### src/rtl/rr_mux_nto1.sv
// rr_mux_nto1: N-to-1 round-robin stream mux with registered output; optional RR_MUX_PACKET_LOCK_EN holds the grant until a packet's last beat
module rr_mux_nto1 #(
  parameter int WIDTH = 3,
  parameter int N = 4,
  localparam int SEL_W = $clog2(N)
) (
  input  logic                 clk,
  input  logic                 rst,
  input  logic [N-1:0]         in_valid,
  output logic [N-1:0]         in_ready,
  input  logic [N*WIDTH-1:0]   in_data,
`ifdef RR_MUX_PACKET_LOCK_EN
  input  logic [N-1:0]         in_last,
  output logic                 out_last,
`endif
  output logic                 out_valid,
  input  logic                 out_ready,
  output logic [WIDTH-1:0]     out_data,
  output logic [SEL_W-1:0]     out_sel
);
  logic [SEL_W-1:0] r_ptr, r_sel, w_gnt, w_idx, w_nptr;
  logic [WIDTH-1:0] r_data;
  logic             r_valid, w_found, w_load, w_xfer, w_last;
`ifdef RR_MUX_PACKET_LOCK_EN
  logic             r_lock, r_last;
  logic [SEL_W-1:0] r_lock_ch;
  assign w_last   = in_last[w_gnt];
  assign out_last = r_last;
`else
  assign w_last = 1'b1;
`endif
  // first valid channel at or after the pointer wins; an open packet pins the grant
  always_comb begin
    w_found = 1'b0;
    w_gnt   = '0;
    w_idx   = '0;
    for (int i = 0; i < N; i++) begin
      w_idx = SEL_W'((int'(r_ptr) + i) % N);
      if (!w_found && in_valid[w_idx]) begin
        w_found = 1'b1;
        w_gnt   = w_idx;
      end
    end
`ifdef RR_MUX_PACKET_LOCK_EN
    if (r_lock) begin
      w_found = in_valid[r_lock_ch];
      w_gnt   = r_lock_ch;
    end
`endif
  end
  assign w_load    = !r_valid || out_ready;
  assign w_xfer    = !rst && w_found && w_load;
  assign in_ready  = w_xfer ? N'(1) << w_gnt : '0;
  assign w_nptr    = (w_gnt == SEL_W'(N - 1)) ? '0 : w_gnt + 1'b1;
  assign out_valid = r_valid;
  assign out_data  = r_data;
  assign out_sel   = r_sel;
  // output register and pointer advance on each accepted beat; drain clears valid
  always_ff @(posedge clk) begin
    if (rst) begin
      r_valid <= 1'b0;
      r_data  <= '0;
      r_sel   <= '0;
      r_ptr   <= '0;
`ifdef RR_MUX_PACKET_LOCK_EN
      r_lock    <= 1'b0;
      r_last    <= 1'b0;
      r_lock_ch <= '0;
`endif
    end else if (w_xfer) begin
      r_valid <= 1'b1;
      r_data  <= in_data[int'(w_gnt)*WIDTH +: WIDTH];
      r_sel   <= w_gnt;
      if (w_last) r_ptr <= w_nptr;
`ifdef RR_MUX_PACKET_LOCK_EN
      r_lock    <= !w_last;
      r_last    <= w_last;
      r_lock_ch <= w_gnt;
`endif
    end else if (out_ready) begin
      r_valid <= 1'b0;
    end
  end
endmodule

### config.mk
export PLATFORM = ihp-sg13g2
export DESIGN_NAME = rr_mux_nto1
export DESIGN_NICKNAME = d
export VERILOG_FILES = /design/src/rtl/rr_mux_nto1.sv
export SDC_FILE = /design/constraint.sdc
export NUM_CORES = 1
export LEC_CHECK = 0
export BUFFER_PORTS_ARGS = -buffer_cell sg13g2_buf_2
export CAP_MARGIN = 20
export CORE_AREA = 18 18 81 84
export DETAILED_ROUTE_END_ITERATION = 8
export DIE_AREA = 0 0 99 102
export SLEW_MARGIN = 20
export SYNTH_ARGS = -nofsm -noshare
export SYNTH_HDL_FRONTEND = slang
export SYNTH_SLANG_ARGS = --single-unit
export TNS_END_PERCENT = 20
### constraint.sdc
create_clock -name clk -period 1.2 [get_ports clk]
set_clock_uncertainty 0.1 [all_clocks]
set_input_delay 0.06 -clock clk [delete_from_list [all_inputs] [get_ports clk]]
set_output_delay 0.06 -clock clk [all_outputs]
set_load 0.05 [all_outputs]
## After elaboration in Yosys (flattened, before gate mapping)

Cells that the tools add are included.

| operators by class | value |
|---|---|
| add/sub/neg operators | 4 |
| $mul | 1 |
| magnitude comparators | 4 |
| equality and inequality tests | 1 |
| shift operators | 2 |
| muxes and demuxes | 20 |
| reductions and logical operators | 12 |

Operator list:

| kind | count |
|---|---|
| 2-bit by 3-bit < comparator with 1-bit output (second input constant) | 4 |
| 12-bit by 5-bit variable part select with 3-bit output | 1 |
| 1-bit two-way mux | 10 |
| 2-bit two-way mux | 5 |
| 1-bit binary-select mux with 2-bit select | 4 |
| 1-bit logical AND | 5 |
| 1-bit logical NOT | 5 |
| 2-bit by 1-bit adder with 2-bit output (second input constant) | 2 |
| 2-bit adder (second input constant) | 2 |
| 2-bit by 2-bit multiplier with 4-bit output (second input constant) | 1 |
| 4-bit two-way mux | 1 |
| 1-bit by 2-bit << shifter with 4-bit output (first input constant) | 1 |
| 2-bit equality test (second input constant) | 1 |
| 2-bit nonzero test | 1 |
| 1-bit logical OR | 1 |

| storage, ports and cells | value |
|---|---|
| register bits after elaboration | 8 |
| input port bits | 19 |
| output and inout bits | 10 |

## Depth between registers and ports, before layout

Gate-level depths: netlist of the first run.

| logic depth | value |
|---|---|
| depth after elaboration | 15 |
| gate-level depth with buffers | 6 |

## Least setup slack after synthesis of the first run

No wires, ideal clock.

| timing | value |
|---|---|
| path kind | register to output |
| start | register r_ptr[1] |
| end | output in_ready[2] |
| data arrival time | 1.338 ns |
| data required time | 1.040 ns |
| path slack | -0.298 ns |
| cell stages (with the launch flop) | 6 |
| buffers on the path | 1 |
| cell sequence | dfrbpq_1 nand2b_1 a21o_1 and3_1 buf_4 nor4_1 |

| between the ends | value |
|---|---|
| word-level cells in the longest chain between the ends | 15 |

RTL lines:

| what | RTL line | text |
|---|---|---|
| from (decl) | 21 | `logic [SEL_W-1:0] r_ptr, r_sel, w_gnt, w_idx, w_nptr;` |
| from (signal assigned) | 74 | `if (w_last) r_ptr <= w_nptr;` |
| branches (longest 14 deep; another with 2-bit by 1-bit adder with 2-bit output) | n/a |  |
| 4-bit two-way mux (*) | 53 | `assign in_ready = w_xfer ? N'(1) << w_gnt : '0;` |
| to (decl) | 10 | `output logic [N-1:0] in_ready,` |

Mark *: on every way between the ends. The select of a mux whose other input is x is not followed.

## Worst setup path after layout of the first run

Same ends and word-level chain as after synthesis.

==> results.md, run 1 <==
* Outcome: finished with violations
* Failing checks: negative setup slack
* Setup violators final at 4
* Total Wirelength at about 3000 µm
* CP Data Required Time at 1.04 ns
* # IOs at 29
* Cell taking the most area after synthesis: dfrbpq_1
* Vias in the first global route at approximately 800
* Delay-heaviest family, CP: simple AND/OR/NAND/NOR gates
* Initial antenna violation count at 0
* Drt first pass iters at 4
* Final worst-path cycle share at 103.4%
* Post-route setup slack at -0.04027 ns
* Initial DRC count at 59
* Crit path buffers/inverters at 2
* Starting Density at roughly 28%
* Count leader, synth: nand4_1
* # rows at 17
* Comb power frac at 36.0%
* Setup Total Neg Slack at -0.1017 ns
* Mapped Area at ~0.0011 mm²
* Critical path class: flop to primary output
* Fraction of layout cells with a size suffix above 1 at between 30% and 40%
* Sequential share of the synthesized area at a little over a third
* Fill cells at roughly 270
* Prevailing post-synth register cell: dfrbpq_1
* Tapcell count at 0
* ANT nets after route at 0
* Max stage delay on crit path at 0.21 ns
* Clk sink count at 8
* Remaining DRCs at 0
* Fmax achieved at between 800 and 900 MHz
* RePlAce Congestion at between 0.4 and 0.5
* Post-route insts no fill at around 150
* Antenna fix cells at 0
* Least-Margin Pin Slew at approximately 0.17 ns
* WHS at 0.01546 ns
* Global-route usage over all layers at around 4.3%
* CP Launch Type: flop
* Clock transition at path regs at around 0.060 ns
* Sw Ratio at 29.42%
* Clock Tree Buf Depth at 2
* #FFs+latches synth at 8
* Synth top area cells: dfrbpq_1, nand4_1, a21oi_1
* Post-place setup slack at around 0.037 ns
* Hold WC Path Type: primary input to flop
* Final hold violation count at 0
* P_leak at ~150 nW
* Min Tclk post-route at approximately 1.2 ns
* Chip width at 99 µm
* PwrDens at roughly 460 mW/mm²
* Synth top cells by count: nand4_1, a21oi_1, dfrbpq_1
* First-pass GRT wire length at roughly 4800 µm
* Util after Layout at between 40% and 50%
* CTS tree: done
* Cts bufs inserted at 3
* Die height at 102 µm
* RSZ-0062 raised after global routing: yes
* Max-fanout violation count at 0
* Area growth from synthesis to layout at 59.03%
* Fin nets at 166
* DR vias at 796
* H-tree depth at 1
* Clock Latency Late Sink at around 0.16 ns
* Syn_area_per_cell at ~14 µm²
* Max-slew violation count at 0
* Clock root cell: buf_2
* Yosys warns at 1
* Crit Path Max Fanout at 4
* Sequential share of power at 50.3%
* Slew headroom at 93.34%
* DR WL Metal4 at slightly below 90 µm
* Pin count of the biggest net entering global routing at 9
* CP Capture Type: primary output
* Routed wl Metal3 at about 1100 µm
* Die ar. at around 0.010 mm²
* Via density at ~5.5
* VDD IR max at approximately 2.2 mV
* I/O Buffers at 28
* Overflow after GRT at 0
* Clock power frac at 13.8%
* Synth top area share at between 30% and 40%
* Switching pwr at between 200 and 250 µW
* Most used cell along the critical path: buf_8
* Critical path's slowest cell: dfrbpq_2
* Worst path arrival time at ~1.1 ns
* Internal power at approximately 570 µW
* WL Metal2 at about 1800 µm
* Cells after Synth at 81
* Placed Cells at 130
* Post-synth cell types at 25
* Max-cap check violation count at 0
* Routed len/inst at 21.03 µm
* Worst-path cell chain: nand2b_1 > a21o_1 > and3_2 > buf_8 > nor4_2 > buf_8
* Core Area at between 0.004 and 0.005 mm²
* Detailed placement HPWL at around 2500 µm
-- tightest hold or removal path, cell delays in order --
cell	delay (ns)
buf_2	0.06
nand4_1	0.04
nand4_1	0.08
-- sequential cells by signal, summed over array words and instances (netlist names) --
signal	cells
out_data	3
out_sel	2
out_valid	1
r_ptr	2
-- logic make-up after synthesis --
group	synth area share, %
compound gates	19.35
other cells	0.6452
xor+xnor	1.290
simple gates	37.42
flops	34.84
buf+inv	4.839
mux	1.613
-- metrics by stage --
| step | power, mW | area (µm²) |
|---|---|---|
| global route | 0.8606 | 1789 |
| floorplan | 0.5715 | 1205 |
| finish | 0.8143 | 1789 |
| detailed placement | 0.6610 | 1560 |
| CTS | 0.8049 | 1731 |
| global placement | 0.6581 | 1560 |
-- final timing paths --
path	from	end	slack, ns	cells past startpoint
worst max-delay path	r_ptr[1]$_SDFFE_PP0P_	in_ready[2]	-0.04	6
worst min-delay path	in_data[9]	out_data[0]$_SDFFE_PP0P_	0.02	3
worst max register to register	r_ptr[1]$_SDFFE_PP0P_	out_data[2]$_SDFFE_PP0P_	0	6
worst min register to register	out_sel[1]$_SDFFE_PP0P_	out_sel[1]$_SDFFE_PP0P_	0.21	2
-- routing by layer --
metal / GRT usage, % / share of wire, % / vias to the layer above
Metal3: 6.020 / 37 / 20
Metal2: 11.71 / 60 / 347
Metal1: - / - / 429
Metal4: 0 / 2.9 / 0
Metal5: 0 / 0 / -
-- power by group through the flow --
| stage | logic, mW | clock network (mW) | registers, mW |
|---|---|---|---|
| 2_1_floorplan | 0.116 | 0 | 0.455 |
| 3_3_place_gp | 0.244 | 0 | 0.414 |
| 3_5_place_dp | 0.246 | 0 | 0.415 |
| 4_1_cts | 0.278 | 0.118 | 0.409 |
| 5_1_grt | 0.317 | 0.131 | 0.412 |
| 6_report | 0.293 | 0.112 | 0.409 |
-- cells in the final DEF (no fill, tap or decap), drive strengths merged --
| cell type | Yosys | final |
|---|---|---|
| dlygate4sd3 | 0 | 2 |
| nand2 | 6 | 6 |
| a221oi | 4 | 4 |
| nand4 | 12 | 12 |
| nand2b | 5 | 5 |
| a21oi | 8 | 8 |
| nor3 | 3 | 3 |
| mux2 | 1 | 1 |
| nor2 | 3 | 3 |
| nor4 | 2 | 2 |
| or2 | 1 | 1 |
| dfrbpq | 8 | 8 |
| nor2b | 5 | 5 |
| o21ai | 4 | 4 |
| xnor2 | 1 | 1 |
| buf | 3 | 58 |
| and3 | 1 | 1 |
| tiehi | 1 | 8 |
| a21o | 4 | 4 |
| inv | 4 | 4 |
| nand3 | 4 | 4 |
| or3 | 1 | 1 |
-- final cells by class --
cell class / count / area, µm² / share of cell area, %
Clock buffer: 3 / 27.22 / 1.521
Inverter: 4 / 21.77 / 1.217
Multi-Input combinational cell: 65 / 718.5 / 40.16
Sequential cell: 8 / 393.7 / 22.01
Tie cell: 8 / 58.06 / 3.245
Timing Repair Buffer: 57 / 569.7 / 31.85
-- timing repair --
item	4_1_cts	5_1_grt
pin swaps	6	7
resized for setup	11	6
endpoints found under the hold margin	3	0
setup buffers	6	4
endpoints found under the setup margin	4	8
hold buffers	2	0
Power figures use the tool's default switching activity.
==> run 2: changes to the inputs <==
--- a/config.mk
+++ b/config.mk
@@ -5,6 +5,7 @@
 export SDC_FILE = /design/constraint.sdc
 export NUM_CORES = 1
 export LEC_CHECK = 0
+export ABC_AREA = 1
 export BUFFER_PORTS_ARGS = -buffer_cell sg13g2_buf_2
 export CAP_MARGIN = 20
 export CORE_AREA = 18 18 81 84
==> run 2 against run 1 <==
The flow still finishes with violations (negative setup slack); setup slack got worse by 0.30 ns; clock power increased by 9.8%; worst hold slack improved by 0.0034 ns; largest power group is now combinational cells.
==> results.md, run 2 <==
* Tapcell count at 0 (unchanged)
* Die ar. at 0.01010 mm² (unchanged)
* PwrDens at 1056 mW/mm² (+130%)
* Global-route usage over all layers at 5.444% (+1.2 points)
* I/O Buffers at 28 (unchanged)
* Final hold violation count at 0 (unchanged)
* First-pass GRT wire length at 6076 µm (+27%)
* Prevailing post-synth register cell: dfrbpq_1
* Overflow after GRT at 0 (unchanged)
* Max-cap check violation count at 0 (unchanged)
* Clk sink count at 8 (unchanged)
* Area growth from synthesis to layout at 55.30%
* CP Data Required Time at 1.04 ns (about the same)
* Crit Path Max Fanout at 6 (+2)
* Antenna fix cells at 0 (unchanged)
* Post-synthesis compound-gate area fraction at 6.024% (-13 points)
* Final Power at 2.470 mW (+200%)
* WHS at 0.01888 ns (+0.003426 ns)
* Hold Crit Depth at 3 (unchanged)
* Max-slew violation count at 0 (unchanged)
* Fraction of synthesized cell area in xor and xnor cells at 1.928% (+0.64 points)
* Sequential share of the synthesized area at 26.02% (-8.8 points)
* CP Launch Type: flop
* Launch point of the worst path: r_ptr[0]$_SDFFE_PP0P_
* Total Wirelength at 3867 µm (+27%)
* Commonest non-fill, non-tap cells in the layout: buf_1, nand2_1, buf_2, nand2_2, nor2_2
* Mux contribution to synthesized area at 0% (-1.6 points)
* Fmax achieved at 650.0 MHz (-19%)
* Mapped Area at 0.001506 mm² (+34%)
* # IOs at 29 (unchanged)
* Setup violators final at 12 (+8)
* H-tree depth at 1 (unchanged)
* Routed len/inst at 17.90 µm (-15%)
* Largest register FFs at 3 (unchanged)
* Most common cell after layout, fill and taps aside: buf_1
* Min Tclk post-route at 1.539 ns (+0.2983 ns)
* Starting Density at 37.56% (+9.5 points)
* Fin nets at 236 (+42%)
* Remaining DRCs at 0 (unchanged)
* VDD IR max at 14.59 mV (+560%)
* Post-place setup slack at -0.2375 ns (-0.2748 ns)
* Chip width at 99 µm (unchanged)
* Count leader, synth: nand2_1
* Least-Margin Pin Slew at 0.1604 ns (-0.006683 ns)
* Hold WC Path Type: primary input to flop
* Yosys warns at 1 (unchanged)
* Clock transition at path regs at 0.05 ns (about the same)
* Cts bufs inserted at 3 (unchanged)
* Outcome: finished with violations
* Clock Latency Late Sink at 0.16 ns (about the same)
* Worst path arrival time at 1.38 ns (+0.30 ns)
* Vias in the first global route at 1046 (+30%)
* Pin count of the biggest net entering global routing at 9 (unchanged)
* RSZ-0062 raised after global routing: yes
* Flip-flop and latch area at 393.7 µm² (unchanged)
* R2r setup slk at -0.32 ns (-0.32 ns)
* # rows at 17 (unchanged)
* Synth top cells by count: nand2_1, nor2_1, inv_1, nand3_1, nor2_2
* Worst Setup EP: in_ready[0]
* Fill cells at 247 (-6.8%)
* Initial antenna violation count at 0 (unchanged)
* ANT nets after route at 0 (unchanged)
* Cell taking the most area after synthesis: dfrbpq_1
* Drt first pass iters at 4 (unchanged)
* Failing checks: negative setup slack
* Simple-gate share of the synthesized area at 55.42% (+18 points)
* FF-to-FF path depth at 14 (+8)
* Post-synth cell types at 20 (-20%)
* Detailed placement HPWL at 2802 µm (+14%)
* Reg-to-Reg Start: r_ptr[0]$_SDFFE_PP0P_
* Clock root cell: buf_2
* Fraction of layout cells with a size suffix above 1 at 41.20% (+7.4 points)
* P_leak at 119.5 nW (-18%)
* DR vias at 1064 (+34%)
* Die height at 102 µm (unchanged)
* CP Capture Type: primary output
* Max-fanout violation count at 0 (unchanged)
* Final worst-path cycle share at 128.2% (+25 points)
* Core Area at 0.004010 mm² (unchanged)
* Slew headroom at 93.60% (+0.27 points)
* CTS tree: done
* Synth top area cells: dfrbpq_1, nand2_1, nand3_1
* Post-route setup slack at -0.3385 ns (-0.2983 ns)
* Cells after Synth at 132 (+63%)
* Initial DRC count at 79 (+34%)
* Critical path class: flop to primary output
* Syn_area_per_cell at 11.41 µm² (-18%)
* Clock Tree Buf Depth at 2 (unchanged)
* RePlAce Congestion at 0.5132 (+17%)
* Multi-input logic area at 0.001029 mm² (+43%)
* Worst R2R End: out_data[2]$_SDFFE_PP0P_
* Synth top area share at 26.02% (-8.8 points)
* Main combinational cell family by area after synthesis: simple AND/OR/NAND/NOR gates
* Via density at 4.926 (-10%)
* #FFs+latches synth at 8 (unchanged)
## run 2: changes by cell type in the layout (fill, tap and decap cells not counted), moves of 5 or more
| cell | previous run | this run |
|---|---|---|
| nand2_1 | 3 | 35 |
| nand3_1 | 4 | 11 |
| nor2_1 | 1 | 7 |
| nand2_2 | 3 | 18 |
| nor2_2 | 2 | 14 |
| nand4_1 | 12 | 1 |
| inv_1 | 4 | 9 |
| nor2b_1 | 5 | 0 |
| buf_1 | 22 | 38 |
## run 2: final cells by class
type,count,share of cell area [%]
clock buffer,4,1.474
multi-input combinational,107,43.99
sequential,8,16.83
tie,8,2.483
inverter,13,3.491
timing repair buffer,76,31.73
## run 2: logic make-up (layout without fill, tap and decap cells)
family                    Yosys count  after routing
and+or+nand+nor                    95             95
buffers and inverters              16             93
AOI/OAI and AO/OA                  10             10
DFF                                 8              8
xor gates and xnor gates            2              2
other                               1              8
## run 2: what timing repair did
action                     in CTS  in global routing
pin swaps                      10                 14
setup endpoints to repair      11                 12
hold buffers                    1                  0
hold endpoints to repair        4                  0
resized for setup              21                 13
setup buffers                  12                 10
cloned                          0                  0
## run 2: through the flow
stage	instances	cell area, µm²	TNS, ns	utilization [%]
after floorplan	139	1559	-0.8491	-
after global placement	192	1976	-1.853	49.28
after detailed placement	192	1976	-2.106	49.28
after CTS	209	2243	-2.417	55.93
after global routing	216	2339	-4.418	58.33
final	216	2339	-3.059	58.33
## run 2: critical path, stage by stage, from the launching register on
cell	delay, ns
dfrbpq_2	0.25
buf_8	0.10
nand2_1	0.06
nand2_2	0.04
nor2_1	0.04
nor2_1	0.11
nand2_1	0.08
nor2_2	0.08
buf_1	0.08
a21oi_2	0.06
nor2_2	0.10
inv_2	0.04
nor2_2	0.07
buf_8	0.10
## run 2: power breakdown
part,internal [mW],total [mW],switching (mW)
registers,0.476,0.521,0.0445
clock network,0.0588,0.123,0.0638
logic,0.788,1.83,1.04
## run 2: metal layers
layer	track usage [%]	vias to the layer above	routed length, µm
Metal1	-	578	-
Metal2	15.09	462	2385
Metal3	6.838	24	1339
Metal4	0.7992	0	142
Metal5	0	-	0
## run 2: worst min-delay path by stage
stage	start	slack, ns	to
5_1_grt	rst	0.02	out_data[1]$_SDFFE_PP0P_
6_report	rst	0.02	out_data[1]$_SDFFE_PP0P_
2_1_floorplan	rst	0.01	r_ptr[0]$_SDFFE_PP0P_
4_1_cts	rst	0.01	out_data[1]$_SDFFE_PP0P_
3_3_place_gp	rst	0.14	r_ptr[0]$_SDFFE_PP0P_
3_5_place_dp	rst	0.14	r_ptr[1]$_SDFFE_PP0P_
==> run 3: changes to the inputs <==
--- a/config.mk
+++ b/config.mk
@@ -11,6 +11,7 @@
 export CORE_AREA = 18 18 81 84
 export DETAILED_ROUTE_END_ITERATION = 8
 export DIE_AREA = 0 0 99 102
+export REMOVE_ABC_BUFFERS = 1
 export SLEW_MARGIN = 20
 export SYNTH_ARGS = -nofsm -noshare
 export SYNTH_HDL_FRONTEND = slang
==> run 3 against run 2 <==
The run still ends with negative setup slack unresolved; clock power fell by 9%; sequential power fell by 1%; critical path depth fell by 1; final cell count fell by 8.3%; first-iteration DRC count fell by 10%; fmax rose by 3.7%; largest cell class unchanged; highest routed layer unchanged.
==> results.md, run 3 (synthesized netlist as in run 2, its figures left out) <==
* Hold Crit Depth at 3 (unchanged)
* Initial DRC count at 71 (-10%)
* Starting Density at 37.56% (unchanged)
* Hold path start: rst
* Tapcell count at 0 (unchanged)
* Fin nets at 219 (-7.2%)
* # rows at 17 (unchanged)
* Total Wirelength at 3472 µm (-10%)
* Global-route usage over all layers at 5.111% (-0.33 points)
* Final hold violation count at 0 (unchanged)
* CTS tree: done
* Setup Total Neg Slack at -2.452 ns (+0.6076 ns)
* Clock root cell: buf_2
* Worst path arrival time at 1.32 ns (-0.06 ns)
* VDD IR max at 8.845 mV (-39%)
* Fraction of layout cells with a size suffix above 1 at 35.86% (-5.3 points)
* Outcome: finished with violations
* Overflow after GRT at 0 (unchanged)
* CP Capture Type: primary output
* PwrDens at 1057 mW/mm² (about the same)
* # IOs at 29 (unchanged)
* Fmax achieved at 673.9 MHz (+3.7%)
* Reg-to-Reg Start: r_ptr[0]$_SDFFE_PP0P_
* Clock Tree Buf Depth at 2 (unchanged)
* Max-slew violation count at 0 (unchanged)
* Largest register FFs at 3 (unchanged)
* Post-route insts no fill at 198 (-8.3%)
* Initial antenna violation count at 0 (unchanged)
* RSZ-0062 raised after global routing: yes
* Max-cap check violation count at 0 (unchanged)
* Setup violators final at 12 (unchanged)
* CP Data Required Time at 1.04 ns (about the same)
* Die height at 102 µm (unchanged)
* P_leak at 125.6 nW (+5.2%)
* Min Tclk post-route at 1.484 ns (-0.05471 ns)
* Final worst-path cycle share at 123.7% (-4.6 points)
* Hold Path Sink: out_data[1]$_SDFFE_PP0P_
* Clk sink count at 8 (unchanged)
* Final Power at 2.237 mW (-9.5%)
* Hold WC Path Type: primary input to flop
* First-pass GRT wire length at 5781 µm (-4.9%)
* Slew headroom at 93.68% (about the same)
* RePlAce Congestion at 0.5107 (-0.49%)
* DR vias at 961 (-9.7%)
* Least-Margin Pin Slew at 0.1586 ns (-0.001851 ns)
* Multi-input logic area at 970.7 µm² (-5.6%)
* Area growth from synthesis to layout at 40.48%
* Commonest non-fill, non-tap cells in the layout: nand2_1, buf_2, buf_1, nor2_1, nand3_1
* Remaining DRCs at 0 (unchanged)
* Core Area at 0.004010 mm² (unchanged)
* Clock transition at path regs at 0.06 ns (about the same)
* Worst R2R End: r_ptr[1]$_SDFFE_PP0P_
* Drt first pass iters at 4 (unchanged)
* CP Launch Type: flop
* Most common cell after layout, fill and taps aside: nand2_1
* Vias in the first global route at 981 (-6.2%)
* Crit Path Max Fanout at 8 (+2)
* FF-to-FF path depth at 14 (unchanged)
* Flip-flop and latch area at 393.7 µm² (unchanged)
* Critical path class: flop to primary output
* Fill cells at 273 (+11%)
* Placed Cells at 188 (-2.1%)
* Post-route setup slack at -0.2838 ns (+0.05471 ns)
* Clock Latency Late Sink at 0.15 ns (about the same)
* Die ar. at 0.01010 mm² (unchanged)
* H-tree depth at 1 (unchanged)
* R2r setup slk at -0.26 ns (+0.06 ns)
* Chip width at 99 µm (unchanged)
* Pin count of the biggest net entering global routing at 9 (unchanged)
* Antenna fix cells at 0 (unchanged)
* Failing checks: negative setup slack
* I/O Buffers at 28 (unchanged)
* Via density at 4.854 (-1.5%)
* Routed len/inst at 17.54 µm (-2.1%)
* ANT nets after route at 0 (unchanged)
* Max-fanout violation count at 0 (unchanged)
* Detailed placement HPWL at 2873 µm (+2.6%)
* Cts bufs inserted at 3 (unchanged)
run 3: repair_timing:
item	CTS	global route
pin swaps	3	5
hold endpoints to repair	4	0
setup endpoints to repair	12	12
resized for setup	11	5
hold buffers	1	0
setup buffers	4	2
run 3: layout make-up:
type / count / share of cell area [%]
multi-input combinational: 107 / 45.88
timing repair buffer: 59 / 27.70
sequential: 8 / 18.61
inverter: 13 / 3.774
tie: 8 / 2.744
clock buffer: 3 / 1.286
run 3: power by group:
part           switching [mW]  internal [mW]
Combinational           0.938          0.672
Sequential             0.0390          0.476
Clock                  0.0626         0.0496
Total                    1.04           1.20
run 3: worst max path at each step:
stage	to	from	slack, ns
floorplan	r_ptr[1]$_SDFFE_PP0P_	r_ptr[0]$_SDFFE_PP0P_	-0.48
finish	in_ready[3]	r_ptr[0]$_SDFFE_PP0P_	-0.28
detailed placement	out_data[0]$_SDFFE_PP0P_	r_ptr[0]$_SDFFE_PP0P_	-0.24
CTS	in_ready[1]	r_ptr[0]$_SDFFE_PP0P_	-0.30
global placement	in_ready[0]	r_ptr[0]$_SDFFE_PP0P_	-0.21
global route	in_ready[3]	r_ptr[0]$_SDFFE_PP0P_	-0.41
run 3: stage by stage:
| step | setup slack (ns) | utilization [%] | instance area (µm²) | hold slack, ns |
|---|---|---|---|---|
| after floorplan | -0.4798 | - | 1482 | 0.01272 |
| after global placement | -0.2058 | 48.51 | 1945 | 0.1495 |
| after detailed placement | -0.2400 | 48.51 | 1945 | 0.1467 |
| after CTS | -0.2962 | 51.86 | 2079 | 0.01562 |
| after global routing | -0.4113 | 52.76 | 2116 | 0.01228 |
| final | -0.2838 | 52.76 | 2116 | 0.01815 |
run 3: critical path, stage by stage, from the launching register on:
cell and delay [ns]:
dfrbpq_2 0.21, buf_1 0.10, nand2_1 0.04, nand2_1 0.08, nand2_1 0.07, nand2_2 0.07
nor2_2 0.08, nand2_2 0.06, nand3_1 0.07, buf_8 0.10, nand2_2 0.07, nor2_1 0.11
buf_8 0.12
run 3: metal layers:
metal	vias up	wire, µm	global-route usage [%]
Metal1	540	-	-
Metal2	406	2062	13.68
Metal3	15	1355	7.395
Metal4	0	54	0
Metal5	-	0	0
